**src/rtl/countdown_sequencer_if.sv**
```systemverilog
// countdown_sequencer_if: request handshake, counter link and status bundle for the countdown sequencer.
interface countdown_sequencer_if;
    logic       cmd_valid;
    logic       cmd_ready;
    logic [3:0] cmd_runs;
    logic       abort;
    logic       cnt_start;
    logic       cnt_ready;
    logic [4:0] cnt_q;
    logic       busy;
    logic       done;
    logic [4:0] runs_done;
    logic       seq_err;
    logic       timeout;
    logic [7:0] err_count;
    modport master (
        output cmd_valid, cmd_runs, abort, cnt_ready, cnt_q,
        input  cmd_ready, cnt_start, busy, done, runs_done, seq_err, timeout, err_count
    );
    modport slave (
        input  cmd_valid, cmd_runs, abort, cnt_ready, cnt_q,
        output cmd_ready, cnt_start, busy, done, runs_done, seq_err, timeout, err_count
    );
endinterface

```
**src/rtl/countdown_sequencer.sv**
```systemverilog
// countdown_sequencer: runs N countdowns of an external 8..0 counter, checking its sequence and watching for stalls.
module countdown_sequencer #(
    parameter int TIMEOUT = 15
) (
    input logic                  clk,
    input logic                  rst_n,
    countdown_sequencer_if.slave bus
);
    localparam int SW = $clog2(TIMEOUT + 2);
    typedef enum logic [1:0] {IDLE, RUN, DONE} state_t;
    state_t        state;
    logic [4:0]    remaining, runs_done, prev;
    logic [7:0]    err_count;
    logic [SW-1:0] stall, hold;
    logic          first, seq_err, timeout, step_ok, bad;
    // hold is the number of cycles the current cnt_q value has been seen, including this one
    always_comb begin
        hold    = (!first && bus.cnt_q == prev) ? stall + SW'(1) : SW'(1);
        step_ok = ({1'b0, bus.cnt_q} + 6'd1 == {1'b0, prev}) ||
                  (prev == 5'd0 && bus.cnt_q == 5'd8) ||
                  (prev == 5'd8 && bus.cnt_q == 5'd8 && bus.cnt_ready);
        bad     = bus.cnt_q > 5'd8 || (!first && !step_ok);
    end
    assign bus.cmd_ready = state == IDLE;
    assign bus.busy      = state == RUN;
    assign bus.done      = state == DONE && !bus.abort;
    assign bus.cnt_start = state == RUN && (remaining > 5'd1 || bus.cnt_q != 5'd0);
    assign bus.runs_done = runs_done;
    assign bus.seq_err   = seq_err;
    assign bus.timeout   = timeout;
    assign bus.err_count = err_count;
    always_ff @(posedge clk) begin
        if (!rst_n) begin
            state     <= IDLE;
            remaining <= 5'd0;
            runs_done <= 5'd0;
            prev      <= 5'd0;
            err_count <= 8'd0;
            stall     <= '0;
            first     <= 1'b0;
            seq_err   <= 1'b0;
            timeout   <= 1'b0;
        end else begin
            case (state)
                IDLE: if (bus.cmd_valid) begin
                    state     <= RUN;
                    remaining <= bus.cmd_runs == 4'd0 ? 5'd16 : {1'b0, bus.cmd_runs};
                    runs_done <= 5'd0;
                    err_count <= 8'd0;
                    seq_err   <= 1'b0;
                    timeout   <= 1'b0;
                    stall     <= '0;
                    first     <= 1'b1;
                end
                RUN: begin
                    prev  <= bus.cnt_q;
                    first <= 1'b0;
                    stall <= hold;
                    if (bad) begin
                        seq_err   <= 1'b1;
                        err_count <= err_count + {7'd0, err_count != 8'hff};
                    end
                    if (bus.abort) state <= IDLE;
                    else if (hold > SW'(TIMEOUT)) begin
                        timeout <= 1'b1;
                        state   <= IDLE;
                    end else if (bus.cnt_q == 5'd0) begin
                        runs_done <= runs_done + 5'd1;
                        remaining <= remaining - 5'd1;
                        if (remaining == 5'd1) state <= DONE;
                    end
                end
                default: state <= IDLE;
            endcase
        end
    end
endmodule

```
**src/flat_wrapper.sv**
```systemverilog
// flat-port wrapper written by rule: the top's interface ports become plain ports
module countdown_sequencer_flat 
#(
    parameter int TIMEOUT = 15
)
  (clk, rst_n, bus_cmd_valid, bus_cmd_runs, bus_abort, bus_cnt_ready, bus_cnt_q, bus_cmd_ready, bus_cnt_start, bus_busy, bus_done, bus_runs_done, bus_seq_err, bus_timeout, bus_err_count);
  countdown_sequencer_if bus_i ();
  input logic clk;
  input logic rst_n;
  input wire logic [$bits(bus_i.cmd_valid)-1:0] bus_cmd_valid;
  input wire logic [$bits(bus_i.cmd_runs)-1:0] bus_cmd_runs;
  input wire logic [$bits(bus_i.abort)-1:0] bus_abort;
  input wire logic [$bits(bus_i.cnt_ready)-1:0] bus_cnt_ready;
  input wire logic [$bits(bus_i.cnt_q)-1:0] bus_cnt_q;
  output wire logic [$bits(bus_i.cmd_ready)-1:0] bus_cmd_ready;
  output wire logic [$bits(bus_i.cnt_start)-1:0] bus_cnt_start;
  output wire logic [$bits(bus_i.busy)-1:0] bus_busy;
  output wire logic [$bits(bus_i.done)-1:0] bus_done;
  output wire logic [$bits(bus_i.runs_done)-1:0] bus_runs_done;
  output wire logic [$bits(bus_i.seq_err)-1:0] bus_seq_err;
  output wire logic [$bits(bus_i.timeout)-1:0] bus_timeout;
  output wire logic [$bits(bus_i.err_count)-1:0] bus_err_count;
  assign bus_i.cmd_valid = bus_cmd_valid;
  assign bus_i.cmd_runs = bus_cmd_runs;
  assign bus_i.abort = bus_abort;
  assign bus_i.cnt_ready = bus_cnt_ready;
  assign bus_i.cnt_q = bus_cnt_q;
  assign bus_cmd_ready = bus_i.cmd_ready;
  assign bus_cnt_start = bus_i.cnt_start;
  assign bus_busy = bus_i.busy;
  assign bus_done = bus_i.done;
  assign bus_runs_done = bus_i.runs_done;
  assign bus_seq_err = bus_i.seq_err;
  assign bus_timeout = bus_i.timeout;
  assign bus_err_count = bus_i.err_count;
  countdown_sequencer #(.TIMEOUT(TIMEOUT)) u_core (.clk(clk), .rst_n(rst_n), .bus(bus_i));
endmodule
```
**config.mk**
```make
export PLATFORM = asap7
export DESIGN_NAME = countdown_sequencer_flat
export DESIGN_NICKNAME = d
export VERILOG_FILES = /design/src/rtl/countdown_sequencer_if.sv /design/src/rtl/countdown_sequencer.sv /design/src/flat_wrapper.sv
export SDC_FILE = /design/constraint.sdc
export NUM_CORES = 1
export LEC_CHECK = 0
export BUFFER_PORTS_ARGS = -buffer_cell BUFx2_ASAP7_75t_R
export CORE_AREA = 1.2 1.2 8.5 8.7
export CORNER = BC
export CTS_BUF_LIST = BUFx4_ASAP7_75t_R BUFx8_ASAP7_75t_R
export DETAILED_ROUTE_END_ITERATION = 16
export DIE_AREA = 0 0 9.7 9.9
export GPL_TIMING_DRIVEN = 0
export PLACE_DENSITY_LB_ADDON = 0.3
export SETUP_SLACK_MARGIN = 10.0
export SKIP_CTS_REPAIR_TIMING = 1
export SLEW_MARGIN = 20
export SYNTH_ARGS = -nofsm -noshare
export SYNTH_HDL_FRONTEND = slang
export SYNTH_SLANG_ARGS = --single-unit
```
**constraint.sdc**
```tcl
# times in ps, capacitances in fF
create_clock -name clk -period 265 [get_ports clk]
set_input_delay 53 -clock clk [delete_from_list [all_inputs] [get_ports clk]]
set_output_delay 53 -clock clk [all_outputs]
set_load 5 [all_outputs]
```
==> flow_summary.toml, run 1 <==
[worst_setup_path]
crit_chain = "BUFx2 > NAND2x2 > INVx2 > BUFx3 > AND2x2 > BUFx2"
worstReg2RegEnd = "u_core.bus.err_count[1]"
startpoint_type = "flip-flop"
crit_family = "buffers and inverters"
worstPathRequired_ps = 212
critPathArrivalTime_ps = 194
reg2reg_depth = 7
crit_path_max_fanout = 10
startpoint = "u_core.state[1]"
worstSetupPathType = "flip-flop to primary output"
path_buf_inv = 4
worst_path_max_delay_cell = "DFFHQNx1"
critPathMaxStageDelay_ps = 35
cpMostUsedCell = "BUFx2"
rrSetupSlack_ps = 44
r2r-start = "u_core.state[1]"
crit_path_end_kind = "primary output"

[grt]
grt_max_degree = 13
gr-usage-all-layers_pct = 7.54
grt_first_pass_wirelength_um = 970
overflow = 0
first_global_vias = 2250

[clock_network]
path_clk_slew_ps = 17
worstSkewPairLatency_ps = 43
cts-root-buf = "BUFx4"
clock_sinks = 33
h-tree-depth = 2
tritoncts = "done"
cts_buffers = 5
cts_buffer_depth = 2

[final_layout]
final_common_cell = "INVx1"
stdcell_count = 342
drive_gt1_share_pct = 35.4
multi_input_comb_area_sq_um = 18.3
mostFrequentLayoutCells = "34 x INVx1, 33 x BUFx2, 33 x DFFHQNx1, 20 x AND3x1, 19 x AO21x1"
final_cell_area_sq_um = 35.1
regArea_sq_um = 9.62
fin_util_pct = 66.6
syn_to_final_growth_pct = 15.0
antenna_cells = 0
nets = 301
fill_cells = 290

[power]
intPower_mw = 0.303
p_seq_share_pct = 46.9
peakVddDrop_mv = 2.54
switching_share_pct = 31.8
p_per_area_nw_per_um2 = 12600
combPwrFrac_pct = 24.2
leakage_nw = 21.9
power_frac_clock_pct = 28.9
total_power_mw = 0.444
p_sw_mw = 0.141

[yosys]
synth.distinct_cells = 29
syn-cell-area_sq_um = 30.6
synthCells = 251
ys_ff_latch = 33
syn_nets = 265
yosys_warnings = 1
ys_seq_area_share_pct = 31.5
synth_area_per_cell_sq_um = 0.122

[timing]
hold_violations = 0
slew_headroom_pct = 85.3
max_freq_ghz = 4.06
tns_ps = 0
post-route-period-util_pct = 93.0
worst_pin_slew_ps = 47.2
finClkSkew_ps = 3.08
setup_violations = 0
finalMaxSlewViolations = 0
period_needed_ps = 247
rsz0062_at_grt = "no"
hold_ws_ps = 32.0
fin_ws_ps = 18.5

[detailed_routing]
routed_wl_um = 584
wire_per_inst_um = 1.71
num_vias = 2414
drt-initial-drc-count = 53
via_per_inst = 7.06
first_pass_iters = 4
antenna_left = 0
post-route-drc-count = 0

[placed_design]
gp_congestion = 0.526
placed_cells = 333
portBuffers = 28
placed_cell_area_sq_um = 34.2
dp_hpwl_um = 444
pre_cts_slack_ps = 24.3

[min_path]
hp-start = "bus_cnt_q[2]"
hold_depth = 2
hold_path_end = "u_core.prev[2]"
hold_class = "input pin to flip-flop"

[floorplan]
die_h_um = 9.90
chipWidth_um = 9.70
dieArea_sq_um = 96.0
num_io_pins = 33
fp.coreArea_sq_um = 52.8
rows = 27
start_util_pct = 57.9

[flow_run]
max_cap_violations = 0

[status]
outcome = "finished clean"
layout make-up:
class                           instances  share of cell area [%]
Buffer                                 11                    3.28
Clock buffer                            5                    1.45
Clock inverter                          3                   0.747
Inverter                               36                    4.56
Multi-Input combinational cell        171                    52.0
Sequential cell                        33                    27.4
Tap cell                               54                    4.48
Timing Repair Buffer                   29                    6.06
power groups by stage:
stage | logic (mW) | clock network [mW] | registers [mW]
3_5_place_dp | 0.106 | 0 | 0.215
5_1_grt | 0.112 | 0.135 | 0.208
6_report | 0.108 | 0.128 | 0.208
2_1_floorplan | 0.0905 | 0 | 0.213
4_1_cts | 0.106 | 0.129 | 0.208
3_3_place_gp | 0.105 | 0 | 0.214
flip-flops by register name (all words and copies together), names as in the netlist, 2 cells and up:
| signal | flops |
|---|---|
| u_core.bus.err_count | 8 |
| u_core.remaining | 5 |
| u_core.state | 2 |
| u_core.prev | 5 |
| u_core.bus.runs_done | 5 |
| u_core.stall | 5 |
worst register-to-register path: stages (launching register included):
cell and delay, ps:
DFFHQNx1 37, BUFx2 24, INVx1 26, OR3x1 37, AO221x1 26, OA31x2 28, AND2x4 19, AO32x1 22
cell usage after synthesis, drive strengths merged:
| master | number | area share [%] |
|---|---|---|
| AND3 | 20 | 5.7 |
| OR3 | 14 | 4.0 |
| DFFHQN | 33 | 31 |
| OAI21 | 4 | 1.5 |
| INV | 36 | 5.2 |
| XNOR2 | 9 | 4.8 |
| NOR2 | 11 | 3.1 |
| AO21 | 19 | 5.4 |
| AO221 | 5 | 2.4 |
| OR4 | 10 | 3.3 |
| BUF | 11 | 3.7 |
| AO211 | 1 | 0.76 |
| NAND2 | 11 | 3.1 |
| AND4 | 7 | 2.3 |
| NAND3 | 2 | 1.0 |
| OA211 | 8 | 3.1 |
| OA31 | 2 | 1.4 |
| AND2 | 10 | 3.1 |
| OA21 | 17 | 5.7 |
| AOI21 | 6 | 2.3 |
| OR5 | 1 | 0.38 |
| AOI221 | 2 | 1.3 |
| OR2 | 3 | 0.86 |
| XOR2 | 3 | 1.6 |
| AO32 | 6 | 2.3 |
layer usage:
layer / share of wire [%] / vias to the layer above / global-route usage (%) / routed length, um
M1: - / 954 / - / -
M2: 39 / 1284 / 16.6 / 229
M3: 47 / 154 / 15.0 / 272
M4: 11 / 22 / 2.47 / 63
M5: 3.4 / 0 / 2.57 / 20
M6: 0 / 0 / 0 / 0
M7: 0 / - / 0 / 0
worst max path at each step:
stage | cells after the start | slack, ps | endpoint
floorplan | 8 | 38 | u_core.remaining[0]
global placement | 8 | 24 | u_core.remaining[0]
detailed placement | 8 | 24 | u_core.remaining[0]
CTS | 6 | -4 | bus_cnt_start
global route | 6 | 12 | bus_cnt_start
finish | 6 | 18 | bus_cnt_start
logic make-up (layout without fill, tap and decap cells):
| logic type | count (synthesis) | in the layout | share of synthesized area, % |
|---|---|---|---|
| buffers and inverters | 47 | 84 | 8.87 |
| AO/OA/AOI/OAI | 70 | 70 | 26.2 |
| XOR/XNOR | 12 | 12 | 6.39 |
| AND/OR/NAND/NOR | 89 | 89 | 27.1 |
| flip-flops | 33 | 33 | 31.5 |
Power figures use the tool's default switching activity.
==> run 2: changes to the inputs <==
--- a/config.mk
+++ b/config.mk
@@ -6,11 +6,11 @@
 export NUM_CORES = 1
 export LEC_CHECK = 0
 export BUFFER_PORTS_ARGS = -buffer_cell BUFx2_ASAP7_75t_R
-export CORE_AREA = 1.2 1.2 8.5 8.7
+export CORE_AREA = 1.2 1.2 11.4 11.6
 export CORNER = BC
 export CTS_BUF_LIST = BUFx4_ASAP7_75t_R BUFx8_ASAP7_75t_R
 export DETAILED_ROUTE_END_ITERATION = 16
-export DIE_AREA = 0 0 9.7 9.9
+export DIE_AREA = 0 0 12.6 12.8
 export GPL_TIMING_DRIVEN = 0
 export PLACE_DENSITY_LB_ADDON = 0.3
 export SETUP_SLACK_MARGIN = 10.0
==> flow_summary.toml, run 2 (synthesis gave the netlist of run 1 again) <==
[worst_setup_path]
worst_path_max_delay_cell = "DFFHQNx1"
critPathArrivalTime_ps = 194
critPathMaxStageDelay_ps = 35
worstReg2RegEnd = "u_core.bus.err_count[1]"
startpoint_type = "flip-flop"
worstSetupPathType = "flip-flop to primary output"
worstPathRequired_ps = 212
crit_path_end_kind = "primary output"
rrSetupSlack_ps = 42
crit_path_max_fanout = 10
startpoint = "u_core.state[1]"
reg2reg_depth = 7
cpMostUsedCell = "BUFx2"
crit_chain = "BUFx2 > NAND2x2 > INVx2 > BUFx3 > AND2x2 > BUFx2"
r2r-start = "u_core.state[1]"

[detailed_routing]
drt-initial-drc-count = 59
wl_m3_um = 280
routed_wl_um = 644
num_vias = 2297
m4RoutedLength_um = 50
first_pass_iters = 4
antenna_left = 0
wire_per_inst_um = 1.78
via_per_inst = 6.36
wl_m2_um = 295
post-route-drc-count = 0

[floorplan]
chipWidth_um = 12.6
rows = 37
num_io_pins = 33
dieArea_sq_um = 161
start_util_pct = 30.1
die_h_um = 12.8
fp.coreArea_sq_um = 101

[clock_network]
cts_buffers = 5
worstSkewPairLatency_ps = 41
tritoncts = "done"
cts-root-buf = "BUFx4"
h-tree-depth = 2
cts_buffer_depth = 2
clock_sinks = 33
path_clk_slew_ps = 16

[grt]
grt_max_degree = 11
overflow = 0
grt_first_pass_wirelength_um = 1020
first_global_vias = 2095
gr-usage-all-layers_pct = 4.83

[timing]
setup_violations = 0
slew_headroom_pct = 85.1
worst_pin_slew_ps = 47.7
hold_violations = 0
fin_ws_ps = 18.1
post-route-period-util_pct = 93.2
finalMaxSlewViolations = 0
finClkSkew_ps = 2.26
tns_ps = 0
rsz0062_at_grt = "no"
max_freq_ghz = 4.05
period_needed_ps = 247

[final_layout]
top_register = "u_core.bus.err_count"
antenna_cells = 0
final_common_cell = "INVx1"
final_cell_area_sq_um = 35.7
largest_register_ff_count = 8
mostFrequentLayoutCells = "34 x INVx1, 33 x BUFx2, 33 x DFFHQNx1, 20 x AND3x1, 19 x AO21x1"
stdcell_count = 361
drive_gt1_share_pct = 35.2
syn_to_final_growth_pct = 16.9
nets = 300

[placed_design]
pre_cts_slack_ps = 23.9
placed_cells = 353
gp_congestion = 0.538
portBuffers = 28
placed_cell_area_sq_um = 34.8
dp_hpwl_um = 501

[min_path]
hold_class = "input pin to flip-flop"
hold_path_end = "u_core.prev[2]"
hp-start = "bus_cnt_q[2]"
hold_depth = 2

[power]
total_power_mw = 0.457
p_per_area_nw_per_um2 = 12800
peakVddDrop_mv = 3.45
leakage_nw = 21.9

[status]
outcome = "finished clean"

[flow_run]
max_cap_violations = 0
run 2: cell types whose count changed in the layout (fill, tap and decap cells not counted), sizes merged:
| cell | before | now |
|---|---|---|
| INV | 39 | 37 |
| BUF | 45 | 46 |
run 2: through the flow:
stage	util [%]	hold slack (ps)
after floorplan	-	45.5
after global placement	34.3	47.2
after detailed placement	34.3	46.9
after CTS	35.1	32.4
after global routing	35.2	32.3
final	35.2	33.4
run 2: how the worst max path moves through the flow:
| stage | to | slack [ps] | depth (start not counted) |
|---|---|---|---|
| floorplan | u_core.remaining[0] | 38 | 8 |
| global placement | u_core.remaining[0] | 24 | 8 |
| detailed placement | u_core.remaining[0] | 24 | 8 |
| CTS | bus_cnt_start | -7 | 6 |
| global route | bus_cnt_start | 12 | 6 |
| finish | bus_cnt_start | 18 | 6 |
run 2: power by group:
group / total (mW) / leakage (nW) / switching [mW] / internal (mW)
Combinational: 0.107 / 15.9 / 0.0558 / 0.0515
Sequential: 0.208 / 5.40 / 0.00983 / 0.198
Clock: 0.142 / 0.658 / 0.0689 / 0.0729
run 2: cell type report:
class	count	area [sq um]
repair buffers	28	2.04
clock inverters	1	0.0729
flip-flops and latches	33	9.62
fillers	536	65.7
plain buffers	11	1.15
clock buffers	7	0.787
multi-input cells	171	18.3
inverters	36	1.60
well taps	74	2.16
run 2: critical path, delay by kind of cell (launching register included):
family | cells | cell delay (ps)
buffers and inverters | 4 | 78
flip-flops | 1 | 35
AND/OR/NAND/NOR | 2 | 37
run 2: layer usage:
layer / GRT usage [%] / part of all wire, %
M4: 1.74 / 7.8
M5: 1.29 / 3.0
M2: 11.9 / 46
M6: 0 / 0
M7: 0 / 0
M3: 8.67 / 43
==> run 3: changes to the inputs <==
--- a/config.mk
+++ b/config.mk
@@ -5,12 +5,13 @@
 export SDC_FILE = /design/constraint.sdc
 export NUM_CORES = 1
 export LEC_CHECK = 0
+export ABC_AREA = 1
 export BUFFER_PORTS_ARGS = -buffer_cell BUFx2_ASAP7_75t_R
-export CORE_AREA = 1.2 1.2 11.4 11.6
+export CORE_AREA = 1.2 1.2 11.8 12
 export CORNER = BC
 export CTS_BUF_LIST = BUFx4_ASAP7_75t_R BUFx8_ASAP7_75t_R
 export DETAILED_ROUTE_END_ITERATION = 16
-export DIE_AREA = 0 0 12.6 12.8
+export DIE_AREA = 0 0 13 13.2
 export GPL_TIMING_DRIVEN = 0
 export PLACE_DENSITY_LB_ADDON = 0.3
 export SETUP_SLACK_MARGIN = 10.0
@@ -19,3 +20,4 @@
 export SYNTH_ARGS = -nofsm -noshare
 export SYNTH_HDL_FRONTEND = slang
 export SYNTH_SLANG_ARGS = --single-unit
+export TNS_END_PERCENT = 30
==> flow_summary.toml, run 3 <==
[detailed_routing]
post-route-drc-count = 0
antenna_left = 0
drt-initial-drc-count = 40
num_vias = 2251
via_per_inst = 5.68
first_pass_iters = 3
routed_wl_um = 637
wire_per_inst_um = 1.61

[floorplan]
die_h_um = 13.2
fp.coreArea_sq_um = 111
start_util_pct = 29.5
rows = 39
chipWidth_um = 13
dieArea_sq_um = 172
num_io_pins = 33

[timing]
hold_violations = 0
slew_headroom_pct = 75.4
finClkSkew_ps = 2.47
setup_violations = 0
rsz0062_at_grt = "no"
period_needed_ps = 236
worst_pin_slew_ps = 78.8
post-route-period-util_pct = 89.0
finalMaxSlewViolations = 0
max_freq_ghz = 4.24

[clock_network]
path_clk_slew_ps = 17
clock_sinks = 33
cts_buffers = 5
cts-root-buf = "BUFx4"
h-tree-depth = 2
worstSkewPairLatency_ps = 41
tritoncts = "done"
cts_buffer_depth = 2

[status]
outcome = "finished clean"

[grt]
first_global_vias = 2165
overflow = 0
grt_first_pass_wirelength_um = 1030
grt_max_degree = 12
gr-usage-all-layers_pct = 4.62

[yosys]
synth_ff_type = "DFFHQNx1"
netlist.area_leader.share_pct = 29.4
yosys_warnings = 1
syn-cell-area_sq_um = 32.8
synth_area_per_cell_sq_um = 0.118
ys_ff_latch = 33
synth.distinct_cells = 29
async_flop_share_pct = 0
syn_nets = 291
synth.most_common_cell = "NAND2x1"
ys_seq_area_share_pct = 29.4
netlist_top_cells_count = "45 x NAND2x1, 36 x INVx1, 33 x DFFHQNx1"
synthTopCellsByArea = "DFFHQNx1 29%, NAND2x1 12%, AOI21x1 11%, NOR2x1 8.0%, OAI21x1 6.1%"
synthCells = 277
yosys.area.top_type = "DFFHQNx1"

[final_layout]
nets = 331
final_common_cell = "NAND2x1"
syn_to_final_growth_pct = 17.0
top_register = "u_core.bus.err_count"
antenna_cells = 0
largest_register_ff_count = 8
fin_util_pct = 34.6
mostFrequentLayoutCells = "45 x NAND2x1, 36 x INVx1, 34 x BUFx2, 32 x DFFHQNx1, 30 x AOI21x1"
fill_cells = 531
stdcell_count = 396
drive_gt1_share_pct = 29.9

[placed_design]
portBuffers = 31
dp_hpwl_um = 500
gp_congestion = 0.529
placed_cells = 386

[power]
peakVddDrop_mv = 3.35
p_per_area_nw_per_um2 = 13100
leakage_nw = 23.2

[worst_setup_path]
worstSetupPathType = "flip-flop to primary output"
critPathMaxStageDelay_ps = 47
crit_chain = "INVx3 > NOR2x2 > INVx3 > BUFx4f > AOI21x1 > BUFx2"
worstPathRequired_ps = 212
worst_path_max_delay_cell = "DFFHQNx1"
startpoint_type = "flip-flop"
critPathArrivalTime_ps = 183
crit_path_max_fanout = 10
cpMostUsedCell = "INVx3"
crit_path_end_kind = "primary output"

[flow_run]
max_cap_violations = 0

[min_path]
hold_class = "input pin to flip-flop"
-- run 3: cell types whose count changed in the layout (fill, tap and decap cells not counted), sizes merged, moves of 9 or more --
cell   delta
NOR2     +19
OR3      -13
OR4      -10
AOI21    +24
AND3     -11
OAI21    +13
NAND2    +34
XOR2      +9
-- run 3: critical path: cells and delay by family, from the launching register on --
family / cells / cell delay [ps]
AOI/OAI and AO/OA: 1 / 13
buffers and inverters: 4 / 66
and+or+nand+nor: 1 / 10
DFF: 1 / 47
-- run 3: kinds of logic (layout without fill, tap and decap cells) --
logic type,after synthesis,in the layout,synth area share [%]
buf+inv,47,88,8.06
xor+xnor,15,15,7.39
compound gates,77,77,25.9
flops,33,33,29.4
simple gates,105,105,29.3
-- run 3: worst paths after layout --
check	startpoint	to	slack [ps]	cells past startpoint
hold / removal	bus_abort	u_core.state[1]	33	4
hold reg to reg	u_core.bus.err_count[7]	u_core.bus.err_count[7]	39	1
setup / recovery	u_core.state[1]	bus_cnt_start	29	6
setup reg to reg	u_core.state[1]	u_core.remaining[4]	41	10
-- run 3: per-layer routing --
metal	routed length, um	track usage, %	vias up
M1	-	-	971
M2	270	10.5	1185
M3	305	9.01	73
M4	44	1.69	22
M5	18	1.24	0
M6	0	0	0
M7	0	0	-
-- run 3: power breakdown --
part / leakage, nW / internal (mW) / total [mW] / switching (mW)
logic: 17.2 / 0.0692 / 0.165 / 0.0958
registers: 5.44 / 0.203 / 0.215 / 0.0118
clock network: 0.511 / 0.0504 / 0.122 / 0.0713
-- run 3: final cells by class --
type	instances	area, sq um	area share, %
multi-input combinational	197	20.6	53.7
sequential	33	9.64	25.2
timing repair buffer	33	2.43	6.35
tap	78	2.27	5.94
inverter	40	1.92	5.02
buffer	7	0.773	2.02
clock buffer	5	0.510	1.33
clock inverter	3	0.204	0.533
-- run 3: through the flow --
step | cell area (sq um) | setup TNS (ps) | worst slack (ps) | power [mW] | hold WS [ps]
floorplan | 32.8 | 0 | 49.5 | 0.360 | 36.9
global placement | 37.3 | 0 | 24.0 | 0.383 | 38.1
detailed placement | 37.3 | 0 | 22.9 | 0.384 | 39.4
CTS | 38.0 | -17.3 | -17.3 | 0.503 | 33.0
global route | 38.3 | 0 | 22.2 | 0.517 | 33.4
finish | 38.3 | 0 | 29.1 | 0.501 | 32.8
